$ cat src/rtl/ts_sync_detector.sv
`default_nettype none
// ============================================================================
//  Module   : ts_sync_detector
//  Purpose  : Byte-level MPEG2-TS packet aligner. Hunts for SYNC_BYTE in a raw
//             byte stream, confirms it at PKT_LEN spacing, and once locked
//             forwards only aligned bytes with byte 0 of each packet marked by
//             `sync`. Drops lock after UNLOCK_COUNT consecutive bad sync slots
//             and keeps a saturating count of lock-loss events.
//  Ports    : clk              - rising-edge clock
//             reset_n          - asynchronous active-low reset
//             valid_in         - data_in carries a byte this cycle
//             data_in[7:0]     - raw TS byte
//             en_reset_counter - synchronous clear of sync_loss_count
//             valid            - aligned byte valid (registered)
//             sync             - output byte is byte 0 of a packet (registered)
//             data[7:0]        - aligned byte (registered)
//             locked           - FSM is in LOCK (registered)
//             sync_loss        - one-cycle pulse when lock is lost
//             sync_loss_count  - lock-loss events, saturating at 255
//  Revision : 1.0 - initial release
// ============================================================================
module ts_sync_detector #(
    parameter int         PKT_LEN      = 188,
    parameter logic [7:0] SYNC_BYTE    = 8'h47,
    parameter int         LOCK_COUNT   = 5,
    parameter int         UNLOCK_COUNT = 3
) (
    input  logic       clk,
    input  logic       reset_n,
    input  logic       valid_in,
    input  logic [7:0] data_in,
    input  logic       en_reset_counter,
    output logic       valid,
    output logic       sync,
    output logic [7:0] data,
    output logic       locked,
    output logic       sync_loss,
    output logic [7:0] sync_loss_count
);

    localparam int c_good_w = $clog2(LOCK_COUNT + 1);
    localparam int c_bad_w  = $clog2(UNLOCK_COUNT + 1);

    localparam logic [c_good_w-1:0] c_lock_cnt   = c_good_w'(LOCK_COUNT);
    localparam logic [c_bad_w-1:0]  c_unlock_cnt = c_bad_w'(UNLOCK_COUNT);
    localparam logic [7:0]          c_last_pos   = 8'(PKT_LEN - 1);

    localparam logic [1:0] c_hunt   = 2'd0;
    localparam logic [1:0] c_verify = 2'd1;
    localparam logic [1:0] c_lock   = 2'd2;

    logic [1:0]          state_q,     state_d;
    logic [7:0]          pos_q,       pos_d;
    logic [c_good_w-1:0] good_cnt_q,  good_cnt_d;
    logic [c_bad_w-1:0]  bad_cnt_q,   bad_cnt_d;
    logic                valid_q,     valid_d;
    logic                sync_q,      sync_d;
    logic [7:0]          data_q,      data_d;
    logic                locked_q,    locked_d;
    logic                sync_loss_q, sync_loss_d;
    logic [7:0]          loss_cnt_q,  loss_cnt_d;

    logic                w_slot;
    logic                w_is_sync;
    logic [7:0]          w_pos_next;
    logic [c_good_w-1:0] w_good_inc;
    logic [c_bad_w-1:0]  w_bad_inc;
    logic                w_lock_done;
    logic                w_unlock;

    assign w_slot     = (pos_q == 8'd0);
    assign w_is_sync  = (data_in == SYNC_BYTE);
    assign w_pos_next = (pos_q == c_last_pos) ? 8'd0 : pos_q + 8'd1;
    assign w_good_inc = good_cnt_q + 1'b1;
    assign w_bad_inc  = bad_cnt_q + 1'b1;

    // The LOCK_COUNT-th good sync byte both completes lock and is forwarded.
    assign w_lock_done = valid_in && (state_q == c_verify) && w_slot &&
                         w_is_sync && (w_good_inc == c_lock_cnt);
    // The bad slot that exhausts the tolerance is swallowed, not forwarded.
    assign w_unlock    = valid_in && (state_q == c_lock) && w_slot &&
                         !w_is_sync && (w_bad_inc == c_unlock_cnt);

    // ------------------------------------------------------------------
    // State register
    // ------------------------------------------------------------------
    always_ff @(posedge clk or negedge reset_n) begin
        if (!reset_n) begin
            state_q     <= c_hunt;
            pos_q       <= 8'd0;
            good_cnt_q  <= '0;
            bad_cnt_q   <= '0;
            valid_q     <= 1'b0;
            sync_q      <= 1'b0;
            data_q      <= 8'd0;
            locked_q    <= 1'b0;
            sync_loss_q <= 1'b0;
            loss_cnt_q  <= 8'd0;
        end else begin
            state_q     <= state_d;
            pos_q       <= pos_d;
            good_cnt_q  <= good_cnt_d;
            bad_cnt_q   <= bad_cnt_d;
            valid_q     <= valid_d;
            sync_q      <= sync_d;
            data_q      <= data_d;
            locked_q    <= locked_d;
            sync_loss_q <= sync_loss_d;
            loss_cnt_q  <= loss_cnt_d;
        end
    end

    // ------------------------------------------------------------------
    // Next-state logic: alignment FSM, packet position and run counters
    // ------------------------------------------------------------------
    always_comb begin
        state_d    = state_q;
        pos_d      = pos_q;
        good_cnt_d = good_cnt_q;
        bad_cnt_d  = bad_cnt_q;
        if (valid_in) begin
            case (state_q)
                c_hunt: begin
                    // The candidate sync byte is position 0, so the next
                    // accepted byte is position 1.
                    if (w_is_sync) begin
                        state_d    = c_verify;
                        pos_d      = 8'd1;
                        good_cnt_d = c_good_w'(1);
                    end
                end
                c_verify: begin
                    pos_d = w_pos_next;
                    if (w_slot) begin
                        if (w_is_sync) begin
                            good_cnt_d = w_good_inc;
                            if (w_lock_done) begin
                                state_d   = c_lock;
                                bad_cnt_d = '0;
                            end
                        end else begin
                            state_d    = c_hunt;
                            good_cnt_d = '0;
                            pos_d      = 8'd0;
                        end
                    end
                end
                c_lock: begin
                    pos_d = w_pos_next;
                    if (w_slot) begin
                        if (w_is_sync) begin
                            bad_cnt_d = '0;
                        end else if (w_unlock) begin
                            state_d    = c_hunt;
                            good_cnt_d = '0;
                            bad_cnt_d  = '0;
                            pos_d      = 8'd0;
                        end else begin
                            bad_cnt_d = w_bad_inc;
                        end
                    end
                end
                default: begin
                    state_d    = c_hunt;
                    pos_d      = 8'd0;
                    good_cnt_d = '0;
                    bad_cnt_d  = '0;
                end
            endcase
        end
    end

    // ------------------------------------------------------------------
    // Output logic (registered through the state register process)
    // ------------------------------------------------------------------
    always_comb begin
        valid_d     = 1'b0;
        sync_d      = 1'b0;
        data_d      = data_q;
        locked_d    = (state_d == c_lock);
        sync_loss_d = w_unlock;
        // A tolerated bad slot is still marked sync to keep packet framing.
        if (w_lock_done || (valid_in && (state_q == c_lock) && !w_unlock)) begin
            valid_d = 1'b1;
            sync_d  = w_slot;
            data_d  = data_in;
        end
        if (en_reset_counter) begin
            loss_cnt_d = 8'd0;
        end else if (w_unlock && (loss_cnt_q != 8'hFF)) begin
            loss_cnt_d = loss_cnt_q + 8'd1;
        end else begin
            loss_cnt_d = loss_cnt_q;
        end
    end

    assign valid           = valid_q;
    assign sync            = sync_q;
    assign data            = data_q;
    assign locked          = locked_q;
    assign sync_loss       = sync_loss_q;
    assign sync_loss_count = loss_cnt_q;

endmodule
`default_nettype wire

$ cat config.mk
export PLATFORM = asap7
export DESIGN_NAME = ts_sync_detector
export DESIGN_NICKNAME = d
export VERILOG_FILES = /design/src/rtl/ts_sync_detector.sv
export SDC_FILE = /design/constraint.sdc
export NUM_CORES = 1
export LEC_CHECK = 0
export ABC_AREA = 1
export BUFFER_PORTS_ARGS = -buffer_cell BUFx4_ASAP7_75t_R
export CAP_MARGIN = 5
export CORE_UTILIZATION = 57
export CORNER = BC
export CTS_CLUSTER_SIZE = 30
export DETAILED_ROUTE_END_ITERATION = 8
export PLACE_DENSITY = 0.84
export SYNTH_ARGS = -nofsm -noshare
export SYNTH_HDL_FRONTEND = slang
export SYNTH_SLANG_ARGS = --single-unit
$ cat constraint.sdc
# times in ps, capacitances in fF
create_clock -name clk -period 360 [get_ports clk]
set_clock_uncertainty 5 [all_clocks]
set_input_delay 36 -clock clk [delete_from_list [all_inputs] [get_ports clk]]
set_output_delay 36 -clock clk [all_outputs]
set_load 1 [all_outputs]
# Word-level counts from Yosys, hierarchy flattened
# Index checks and enable logic that the tools add are counted.
# W data, S select, Z words.
[totals]
register_bits = 35
in_bits = 12
out_inout_bits = 20
word_cells = 84
[classes]
add_sub_neg = 4
eq_ne = 15
mux = 35
bitwise_logic = 1
n_reduce_logical = 19
[ops]
columns = ["op", "count"]
rows = [
  ["$mux W8", 9],
  ["$mux W2", 14],
  ["$pmux W8 S3", 1],
  ["$mux W3", 6],
  ["$add A8 B1 Y8 const B", 2],
  ["$ne A2 B2 Y1 const B", 7],
  ["$pmux W2 S3", 2],
  ["$reduce_and A6 Y1", 2],
  ["$logic_and A1 B1 Y1", 10],
  ["$pmux W3 S3", 1],
  ["$eq A8 B7 Y1 const B", 1],
  ["$eq A8 B8 Y1 const B", 1],
  ["$logic_not A8 Y1", 1],
  ["$ne A8 B8 Y1 const B", 1],
  ["$eq A2 B2 Y1 const B", 3],
  ["$add A3 B1 Y3 const B", 1],
  ["$eq A3 B3 Y1 const B", 1],
  ["$add A2 B1 Y2 const B", 1],
  ["$eq A2 B1 Y1 const B", 1],
  ["$logic_not A1 Y1", 2],
  ["$logic_not A2 Y1", 1],
  ["$mux W1", 2],
  ["$reduce_and A2 Y1", 1],
  ["$reduce_bool A2 Y1", 1],
  ["2 further kinds", 2],
]

# Depth between registers and ports, before layout
# Gate-level depths: netlist (run 1).
[logic_depth]
word_depth = 11
depth_mapped = 10
depth_no_buf = 9

# Worst setup path before layout (run 1)
# No wires, ideal clock.
[synth_path]
path_kind = "flip-flop to flip-flop"
start = "register pos_q[0]"
end = "register data_q[6], in the netlist data[6]"
setup_time_ps = 15.1
arrival_ps = 193.5
required_time_ps = 339.9
slack_ps = 146.5
path_stages_with_launch = 10
path_buffers = 1
synth_period_minus_slack_ps = 213.5
cell_sequence = "DFFASRHQNx1 > NAND2x1 > NOR2x1 > NAND2x2 > NOR2x1 > AND2x4 > OAI21x1 > BUFx6f > NAND2x2 > OAI21x1"
[synth_via]
elab_chain_len = 7
elab_cells_between_ends = 10
classes_between = "10 x reduce/logical"
[synth_rtl]
columns = ["element", "line", "source"]
rows = [
  ["start: declaration", "53", "logic [7:0] pos_q, pos_d;"],
  ["start signal: assignment", "101", "pos_q <= pos_d;"],
  ["$logic_not A8 Y1 *", "71", "assign w_slot = (pos_q == 8'd0);"],
  ["$logic_and A1 B1 Y1 (2 in a row)", "81", "assign w_unlock = valid_in && (state_q == c_lock) && w_slot &&"],
  ["$logic_and A1 B1 Y1", "82", "!w_is_sync && (w_bad_inc == c_unlock_cnt);"],
  ["$logic_not A1 Y1", "183", "if (w_lock_done || (valid_in && (state_q == c_lock) && !w_unlock)) begin"],
  ["$logic_and A1 B1 Y1", "183", ""],
  ["$logic_or A1 B1 Y1 *", "183", ""],
  ["end signal: assignment", "106", "data_q <= data_d;"],
  ["end: declaration", "58", "logic [7:0] data_q, data_d;"],
]
# Mark *: on every way between the ends. The rest lies on a longest branch, timed or not.
# A chain may end at the register's enable or synchronous reset.

# Final worst setup path (run 1)
[layout_path]
start = "register pos_q[0]"
end = "register data_q[1], in the netlist data[1]"
# Same word-level chain as after synthesis.

==> impl_metrics.env, run 1 <==
export IMPL_cp_end_kind="register"
export IMPL_rsz0062_at_grt="false"
export IMPL_worst_r2r_cell_count=8
export IMPL_pin_count=32
export IMPL_cts_resized=0
export IMPL_stdcell_area_um2=39.7
export IMPL_drv_slew=0
export IMPL_wl_um=504
export IMPL_worst_pin_slew_ps=143
export IMPL_drc_errors=0
export IMPL_grt_usage=0.0740
export IMPL_max_cap_viol_count=0
export IMPL_yosysTopAreaCellShare=0.399
export IMPL_cts_sinks=35
export IMPL_cts_root_buf="BUFx2"
export IMPL_fin_crit_sh=0.691
export IMPL_slew_headroom=0.552
export IMPL_fp_dieW_um=9.63
export IMPL_chipHeight_um=9.63
export IMPL_dpl_cell_area_um2=38.9
export IMPL_grt_max_degree=36
export IMPL_netlist_area_um2=33.2
export IMPL_outcome="completed"
export IMPL_powerDensity_nw_per_um2=12500
export IMPL_setup_slack_ps=111
export IMPL_cts_setup_buffers=0
export IMPL_syn2layout_area_growth_pct=19.4
export IMPL_wl_per_cell_um=1.33
export IMPL_antennaDiodeCount=0
export IMPL_die_area_um2=92.8
export IMPL_critPathLaunch="pos_q[0]"
export IMPL_cp_max_fo=17
export IMPL_fin_cells=380
export IMPL_grt_pass1_vias=2058
export IMPL_layout_commonest_cell="INVx1"
export IMPL_syn_inst=259
export IMPL_place_inst=372
export IMPL_yosys_area_top_type="DFFASRHQNx1"
export IMPL_cts_buffers=5
export IMPL_drt_iter0_drc=11
export IMPL_irDropWorstVdd_v=0.00274
export IMPL_hold_viol=0
export IMPL_reg2reg_from="pos_q[0]"
export IMPL_path_class="register to register"
export IMPL_core_area_um2=55.1
export IMPL_rr_endpoint="data[1]"
export IMPL_cts_max_level=2
export IMPL_cp_start_kind="register"
export IMPL_layout_drive_gt1_share=0.215
export IMPL_rows=27
export IMPL_initial_core_util=0.603
export IMPL_vias=2152
export IMPL_endpoint="data[1]"
export IMPL_synth_cell_types=28
export IMPL_yosys_warnings=1
export IMPL_yosys_top_cells_area="DFFASRHQNx1 40%, OAI21x1 11%, NAND2x1 11%, NOR2x1 8.4%, INVx1 6.2%"
export IMPL_ctsHoldBuffers=0
export IMPL_synth_main_ff_cell="DFFASRHQNx1"
export IMPL_grt_first_pass_wirelength_um=865
export IMPL_io_buffers=31
export IMPL_globalRoute_totalOverflow=0
export IMPL_cts_tree="done"
export IMPL_final_cell_mix="47 x INVx1, 41 x NAND2x1, 35 x DFFASRHQNx1, 35 x TIEHIx1, 32 x NOR2x1"
export IMPL_clkTransAtPathRegs_ps=24
export IMPL_synth_seq_cells=35
export IMPL_synth_area_per_cell_um2=0.128
export IMPL_tns_ps=0
export IMPL_setup_viol=0
export IMPL_drtPass1Iterations=3
export IMPL_clk_latency_ps=39
export IMPL_dp_worst_setup_slack_ps=117
export IMPL_nets=337
export IMPL_clk_path_buf_depth=2
export IMPL_timing_final_crit_period_ps=249
export IMPL_ant_nets=0
export IMPL_dp_hpwl_um=413
export IMPL_fmax_ghz=4.02
export IMPL_place_congestion=0.538
export IMPL_crit_arrival_ps=268
export IMPL_min_path_type="input port to async pin"
export IMPL_leakagePower_nw=19.2
export IMPL_r2r_slack_ps=111
export IMPL_drt_vias_per_instance=5.66
export IMPL_synth_yosys_seq_area_share=0.399
export IMPL_critPathRequiredTime_ps=379
export IMPL_fin_util=0.720
export IMPL_async_reset_ff_frac=1.00
export IMPL_fillers=310
synth_stat cells, types with 2 or more instances:
master,n
INVx1,47
NAND2x1,41
DFFASRHQNx1,35
NOR2x1,32
OAI21x1,31
AO21x1,10
AND3x1,9
INVx2,7
AND2x2,6
AOI21x1,6
NAND2x2,6
BUFx3,3
NOR2x2,3
NOR3x1,3
XOR2x2,3
BUFx2,2
NAND3x1,2
OR4x1,2
XNOR2x2,2
per-stage QoR:
step / hold slack (ps) / total power [mW]
finish: 0.271 / 0.495
global route: 0.950 / 0.513
CTS: 2.01 / 0.497
detailed placement: 35.1 / 0.404
global placement: 32.6 / 0.401
floorplan: 14.1 / 0.352
how the worst min path moves through the flow:
stage,end,slack (ps)
2_1_floorplan,bad_cnt_q[0],14
3_3_place_gp,sync_loss_count[3],33
3_5_place_dp,sync_loss_count[3],35
4_1_cts,pos_q[5],2
5_1_grt,pos_q[5],1
6_report,pos_q[2],0.3
cell type report:
type,count,area [um^2],area share
clock buffer,8,0.787,0.0198
inverter,55,2.54,0.0639
multi-input combinational,162,16.8,0.424
sequential,35,13.3,0.334
tap,54,1.57,0.0397
tie,35,1.53,0.0386
timing repair buffer,31,3.16,0.0798
report_power, final:
part / internal (mW) / switching (mW) / total, mW
logic: 0.0954 / 0.137 / 0.233
clock network: 0.0471 / 0.0486 / 0.0957
registers: 0.143 / 0.0240 / 0.167
metal layers:
| metal | wire length, um | up-vias | GRT usage |
|---|---|---|---|
| M1 | - | 879 | - |
| M2 | 200 | 1147 | 0.172 |
| M3 | 239 | 107 | 0.139 |
| M4 | 50 | 19 | 0.0313 |
| M5 | 13 | 0 | 0.0218 |
| M6 | 0 | 0 | 0 |
| M7 | 0 | - | 0 |
registers in the layout, summed over array words and instances, names as in the netlist:
register and flops:
data 8, state_q 2, good_cnt_q 3, sync_loss_count 8, bad_cnt_q 2, sync_loss 1
pos_q 8, valid 1, locked 1, sync 1
kinds of logic after synthesis:
group           synth area share
simple gates               0.309
buf+inv                   0.0931
other cells              0.00132
flops                      0.399
compound gates             0.168
xor+xnor                  0.0294
worst max-delay path, stage by stage, from the launching register on:
cell and delay [ps]:
DFFASRHQNx1 57, NAND2x1 18, NOR2x1 15, NAND2x2 15, NOR2x1 14, AND2x4 17
OAI21x1 62, NAND2x1 17, OAI21x1 9
No activity file was read; power rests on OpenSTA's default activity.
==> inputs of run 2 (changes only) <==
Settings changed: ABC_AREA 1 to 0, PLACE_DENSITY 0.84 to 0.85.
Clock period 360 ps to 254 ps, I/O delays scaled along.
==> impl_metrics.env, run 2 <==
export IMPL_outcome="completed"
export IMPL_yosys_top_cells_area="DFFASRHQNx1 46%, INVx1 5.6%, AND2x2 4.0%, AND3x1 4.0%, AO21x1 4.0%"
export IMPL_grt_pass1_vias=1978
export IMPL_yosysTopAreaCellShare=0.463
export IMPL_path_class="register to register"
export IMPL_max_cap_viol_count=0
export IMPL_hold_viol=0
export IMPL_cp_start_kind="register"
export IMPL_swShare=0.341
export IMPL_synth_seq_cells=35
export IMPL_globalRoute_totalOverflow=0
export IMPL_drt_iter0_drc=20
export IMPL_setup_slack_ps=22.8
export IMPL_synth_most_common_cell="INVx1"
export IMPL_rr_endpoint="sync_loss_count[1]"
export IMPL_leakagePower_nw=17.8
export IMPL_p_int_uw=455
export IMPL_power_frac_seq=0.387
export IMPL_synth_main_ff_cell="DFFASRHQNx1"
export IMPL_m2_length_um=177
export IMPL_clkPwrFrac=0.254
export IMPL_slew_headroom=0.756
export IMPL_async_reset_ff_frac=1.00
export IMPL_reg2reg_from="pos_q[6]"
export IMPL_stdcell_area_um2=36.5
export IMPL_worst_pin_slew_ps=78.2
export IMPL_netlist_area_um2=28.7
export IMPL_critPathLaunch="pos_q[6]"
export IMPL_min_path_type="input port to async pin"
export IMPL_dp_hpwl_um=396
export IMPL_final_cell_mix="37 x INVx1, 35 x DFFASRHQNx1, 35 x TIEHIx1"
export IMPL_layout_commonest_cell="INVx1"
export IMPL_clk_path_buf_depth=2
export IMPL_layout_drive_gt1_share=0.332
export IMPL_ant_nets=0
export IMPL_cts_tree="done"
export IMPL_cts_root_buf="BUFx2"
export IMPL_cp_max_fo=8
export IMPL_fin_crit_sh=0.910
export IMPL_hold_ws_ps=1.89
export IMPL_cp_end_kind="register"
export IMPL_syn_inst=203
export IMPL_setup_viol=0
export IMPL_drc_errors=0
export IMPL_synth_yosys_seq_area_share=0.463
export IMPL_drt_vias_per_instance=6.22
export IMPL_die_area_um2=82.7
export IMPL_synth_cell_types=35
export IMPL_ctsHoldBuffers=9
export IMPL_nets=297
export IMPL_wl_per_cell_um=1.53
export IMPL_p_sw_uw=235
export IMPL_cts_setup_buffers=0
export IMPL_io_buffers=31
export IMPL_yosys_warnings=1
export IMPL_rows=25
export IMPL_fp_dieW_um=9.09
export IMPL_grt_first_pass_wirelength_um=854
export IMPL_grt_usage=0.0827
export IMPL_critPathRequiredTime_ps=274
export IMPL_core_area_um2=47.4
export IMPL_fmax_ghz=4.33
export IMPL_chipHeight_um=9.09
export IMPL_initial_core_util=0.605
export IMPL_design_power_total_uw=690
export IMPL_rsz0062_at_grt="false"
export IMPL_cts_resized=0
export IMPL_synth_common_cells="37 x INVx1, 35 x DFFASRHQNx1, 13 x AND2x2, 13 x AND3x1, 13 x AO21x1"
export IMPL_irDropWorstVdd_v=0.00493
export IMPL_yosys_area_top_type="DFFASRHQNx1"
export IMPL_comb_power_share=0.359
export IMPL_drv_slew=0
export IMPL_antennaDiodeCount=0
export IMPL_route_m3_wl_um=264
export IMPL_clk_latency_ps=38
export IMPL_dr_wl_m4_um=51
export IMPL_crit_arrival_ps=252
export IMPL_tns_ps=0
export IMPL_dpl_cell_area_um2=34.7
export IMPL_timing_final_crit_period_ps=231
export IMPL_drtPass1Iterations=4
export IMPL_cts_sinks=35
export IMPL_cts_buffers=5
export IMPL_place_congestion=0.523
export IMPL_vias=2089
export IMPL_r2r_slack_ps=23
export IMPL_powerDensity_nw_per_um2=18900
export IMPL_syn2layout_area_growth_pct=27.1
export IMPL_synth_area_per_cell_um2=0.141
export IMPL_grt_max_degree=36
export IMPL_pin_count=32
export IMPL_cts_max_level=2
export IMPL_wl_um=513
export IMPL_worst_r2r_cell_count=6
export IMPL_clkTransAtPathRegs_ps=25
export IMPL_dp_worst_setup_slack_ps=29.2
run 2: changes by cell type after synthesis, sizes merged, moves of 3 or more:
| cell | change |
|---|---|
| OAI21 | -26 |
| OR3 | +10 |
| XNOR2 | +3 |
| NAND2 | -38 |
| OR4 | +3 |
| INV | -16 |
| AND3 | +4 |
| AND4 | +7 |
| NOR2 | -24 |
| AND2 | +6 |
| OA21 | +6 |
| AO21 | +4 |
run 2: power by group through the flow:
stage	sequential [mW]	combinational (mW)	clock, mW
global route	0.270	0.258	0.182
finish	0.267	0.248	0.175
floorplan	0.266	0.196	0
global placement	0.271	0.242	0
CTS	0.267	0.247	0.177
detailed placement	0.272	0.244	0
run 2: worst max-delay path, cell delays in order (launching register included):
cell	delay, ps
DFFASRHQNx1	56
AND4x2	35
NAND2x2	11
AOI211x1	37
AND3x1	33
XNOR2x2	24
AND2x2	14
run 2: layer usage:
| metal | part of all wire | track usage | up-vias |
|---|---|---|---|
| M7 | 0 | 0 | - |
| M6 | 0 | 0 | 0 |
| M5 | 0.039 | 0.0271 | 0 |
| M4 | 0.099 | 0.0243 | 23 |
| M3 | 0.51 | 0.169 | 125 |
| M2 | 0.35 | 0.182 | 1130 |
| M1 | - | - | 811 |
run 2: cell type report:
class / instances / area [um^2]
sequential: 35 / 13.3
multi-input combinational: 124 / 13.2
fill: 236 / 10.9
timing repair buffer: 45 / 4.24
inverter: 39 / 1.74
tie: 35 / 1.53
tap: 50 / 1.46
clock buffer: 8 / 1.06
run 2: logic make-up (layout without fill, tap and decap cells):
family | count (synthesis) | after routing | synth area share
buffers and inverters | 43 | 92 | 0.0768
flip-flops | 35 | 35 | 0.463
XOR/XNOR | 7 | 7 | 0.0391
AO/OA/AOI/OAI | 43 | 43 | 0.177
other | 1 | 35 | 0.00153
AND/OR/NAND/NOR | 74 | 74 | 0.243
run 2: worst max-delay path by stage:
stage / slack, ps / to
6_report: 23 / sync_loss_count[1]
4_1_cts: 24 / sync_loss_count[1]
3_5_place_dp: 29 / pos_q[5]
5_1_grt: 16 / sync_loss_count[4]
3_3_place_gp: 32 / pos_q[5]
2_1_floorplan: 23 / sync_loss_count[4]
run 2: through the flow:
| step | instances | utilization |
|---|---|---|
| floorplan | 237 | - |
| global placement | 318 | 0.732 |
| detailed placement | 318 | 0.732 |
| CTS | 335 | 0.768 |
| global route | 336 | 0.770 |
| finish | 336 | 0.770 |
==> inputs of run 3 (changes only) <==
Settings changed: CORE_UTILIZATION 57 to 52, PLACE_DENSITY 0.85 to 0.82.
Clock period 254 ps to 199 ps, I/O delays scaled along.
==> impl_metrics.env, run 3 (synthesis gave the netlist of run 2 again) <==
export IMPL_place_congestion=0.542
export IMPL_route_m3_wl_um=324
export IMPL_cts_sinks=35
export IMPL_worst_pin_slew_ps=85.6
export IMPL_clkTransAtPathRegs_ps=24
export IMPL_cp_max_fo=5
export IMPL_globalRoute_totalOverflow=0
export IMPL_outcome="finished with violations"
export IMPL_clk_path_buf_depth=2
export IMPL_cts_root_buf="BUFx2"
export IMPL_drc_errors=0
export IMPL_dr_wl_m4_um=59
export IMPL_syn2layout_area_growth_pct=44.6
export IMPL_rows=27
export IMPL_grt_first_pass_wirelength_um=973
export IMPL_fp_dieW_um=9.43
export IMPL_crit_arrival_ps=224
export IMPL_stdcell_area_um2=41.5
export IMPL_r2r_slack_ps=-6
export IMPL_critPathSlowestCell="DFFASRHQNx1"
export IMPL_setup_slack_ps=-6.40
export IMPL_tns_ps=-49.9
export IMPL_grt_max_degree=28
export IMPL_chipHeight_um=9.43
export IMPL_initial_core_util=0.532
export IMPL_endpoint="data[1]"
export IMPL_routed_top_layer="M5"
export IMPL_critPathRequiredTime_ps=218
export IMPL_fillers=253
export IMPL_drt_vias_per_instance=5.97
export IMPL_path_class="register to register"
export IMPL_dp_hpwl_um=437
export IMPL_slew_headroom=0.732
export IMPL_m2_length_um=209
export IMPL_final_cell_mix="49 x BUFx3, 36 x INVx1, 35 x DFFASRHQNx1, 35 x TIEHIx1, 31 x BUFx4"
export IMPL_cp_start_kind="register"
export IMPL_fin_crit_sh=1.03
export IMPL_critPathLaunch="bad_cnt_q[0]"
export IMPL_drt_iter0_drc=77
export IMPL_pin_count=32
export IMPL_antennaDiodeCount=0
export IMPL_min_path_type="input port to register"
export IMPL_hold_viol=0
export IMPL_grt_pass1_vias=2203
export IMPL_timing_final_crit_period_ps=205
export IMPL_drv_slew=0
export IMPL_vias=2357
export IMPL_cts_buffers=5
export IMPL_wl_per_cell_um=1.54
export IMPL_ant_nets=0
export IMPL_rsz0062_at_grt="true"
export IMPL_reg2reg_from="bad_cnt_q[0]"
export IMPL_setup_viol=14
export IMPL_rr_endpoint="data[1]"
export IMPL_layout_commonest_cell="BUFx3"
export IMPL_powerDensity_nw_per_um2=22800
export IMPL_clk_latency_ps=38
export IMPL_io_buffers=31
export IMPL_die_area_um2=88.8
export IMPL_grt_usage=0.0851
export IMPL_core_area_um2=53.9
export IMPL_cts_max_level=2
export IMPL_worst_r2r_cell_count=7
export IMPL_wl_um=607
export IMPL_layout_drive_gt1_share=0.455
export IMPL_irDropWorstVdd_v=0.00547
export IMPL_cts_tree="done"
export IMPL_dpl_cell_area_um2=38.1
export IMPL_path_cells="INVx2 -> OR5x1 -> AO211x2 -> AO33x2 -> BUFx6f -> NOR2x1 -> AO21x1"
export IMPL_fmax_ghz=4.87
export IMPL_max_stage_delay_ps=48
export IMPL_max_cap_viol_count=0
export IMPL_leakagePower_nw=23.7
export IMPL_drtPass1Iterations=3
export IMPL_violations="negative setup slack"
export IMPL_nets=352
export IMPL_hold_ws_ps=6.14
export IMPL_cp_end_kind="register"
[run 3: where the power goes]
| group | total [mW] | leakage (nW) | switching [mW] | internal (mW) |
|---|---|---|---|---|
| combinational | 0.443 | 19.3 | 0.196 | 0.247 |
| sequential | 0.331 | 3.81 | 0.0472 | 0.284 |
| clock | 0.172 | 0.565 | 0.0867 | 0.0852 |
[run 3: through the flow]
step                      setup WS [ps]   util  cells  total power, mW
after CTS                         -3.88  0.752    386            0.919
after floorplan                   -30.2      -    237            0.593
after global placement            -2.40  0.706    357            0.723
final                             -6.40  0.769    395            0.946
after global routing              -9.13  0.769    395            0.976
after detailed placement          -4.67  0.706    357            0.730
[run 3: layout make-up]
| cell class | count | area [um^2] | area share |
|---|---|---|---|
| inverter | 39 | 1.75 | 0.0422 |
| multi-input combinational | 124 | 13.4 | 0.322 |
| timing repair buffer | 100 | 9.20 | 0.222 |
| clock buffer | 8 | 0.787 | 0.0190 |
| tie | 35 | 1.53 | 0.0369 |
| tap | 54 | 1.57 | 0.0380 |
| sequential | 35 | 13.3 | 0.320 |
[run 3: per-layer routing]
metal  vias to the layer above  GRT usage
M6                           0          0
M1                         921          -
M3                         148      0.185
M5                           0     0.0161
M7                           -          0
M2                        1270      0.183
M4                          18     0.0256
[run 3: worst min path at each step]
stage	start	to	slack (ps)	cells after the start
6_report	data_in[7]	data[7]	6	3
5_1_grt	data_in[7]	data[7]	4	3
4_1_cts	valid_in	state_q[0]	6	3
3_3_place_gp	reset_n	data[0]	27	1
2_1_floorplan	reset_n	bad_cnt_q[0]	-2	0
3_5_place_dp	reset_n	data[0]	28	1
[run 3: timing repair]
action	CTS	global route
setup buffers	6	8
pin swaps	11	13
gates cloned	1	1
endpoints found under the hold margin	45	0
resized for setup	3	2
setup endpoints to repair	19	23
hold buffers	14	0
[run 3: critical path: cells and delay by family (launching register included)]
family                 cells  cell delay, ps
buffers and inverters      2              27
DFF                        1              48
AOI/OAI and AO/OA          3              67
and+or+nand+nor            2              43
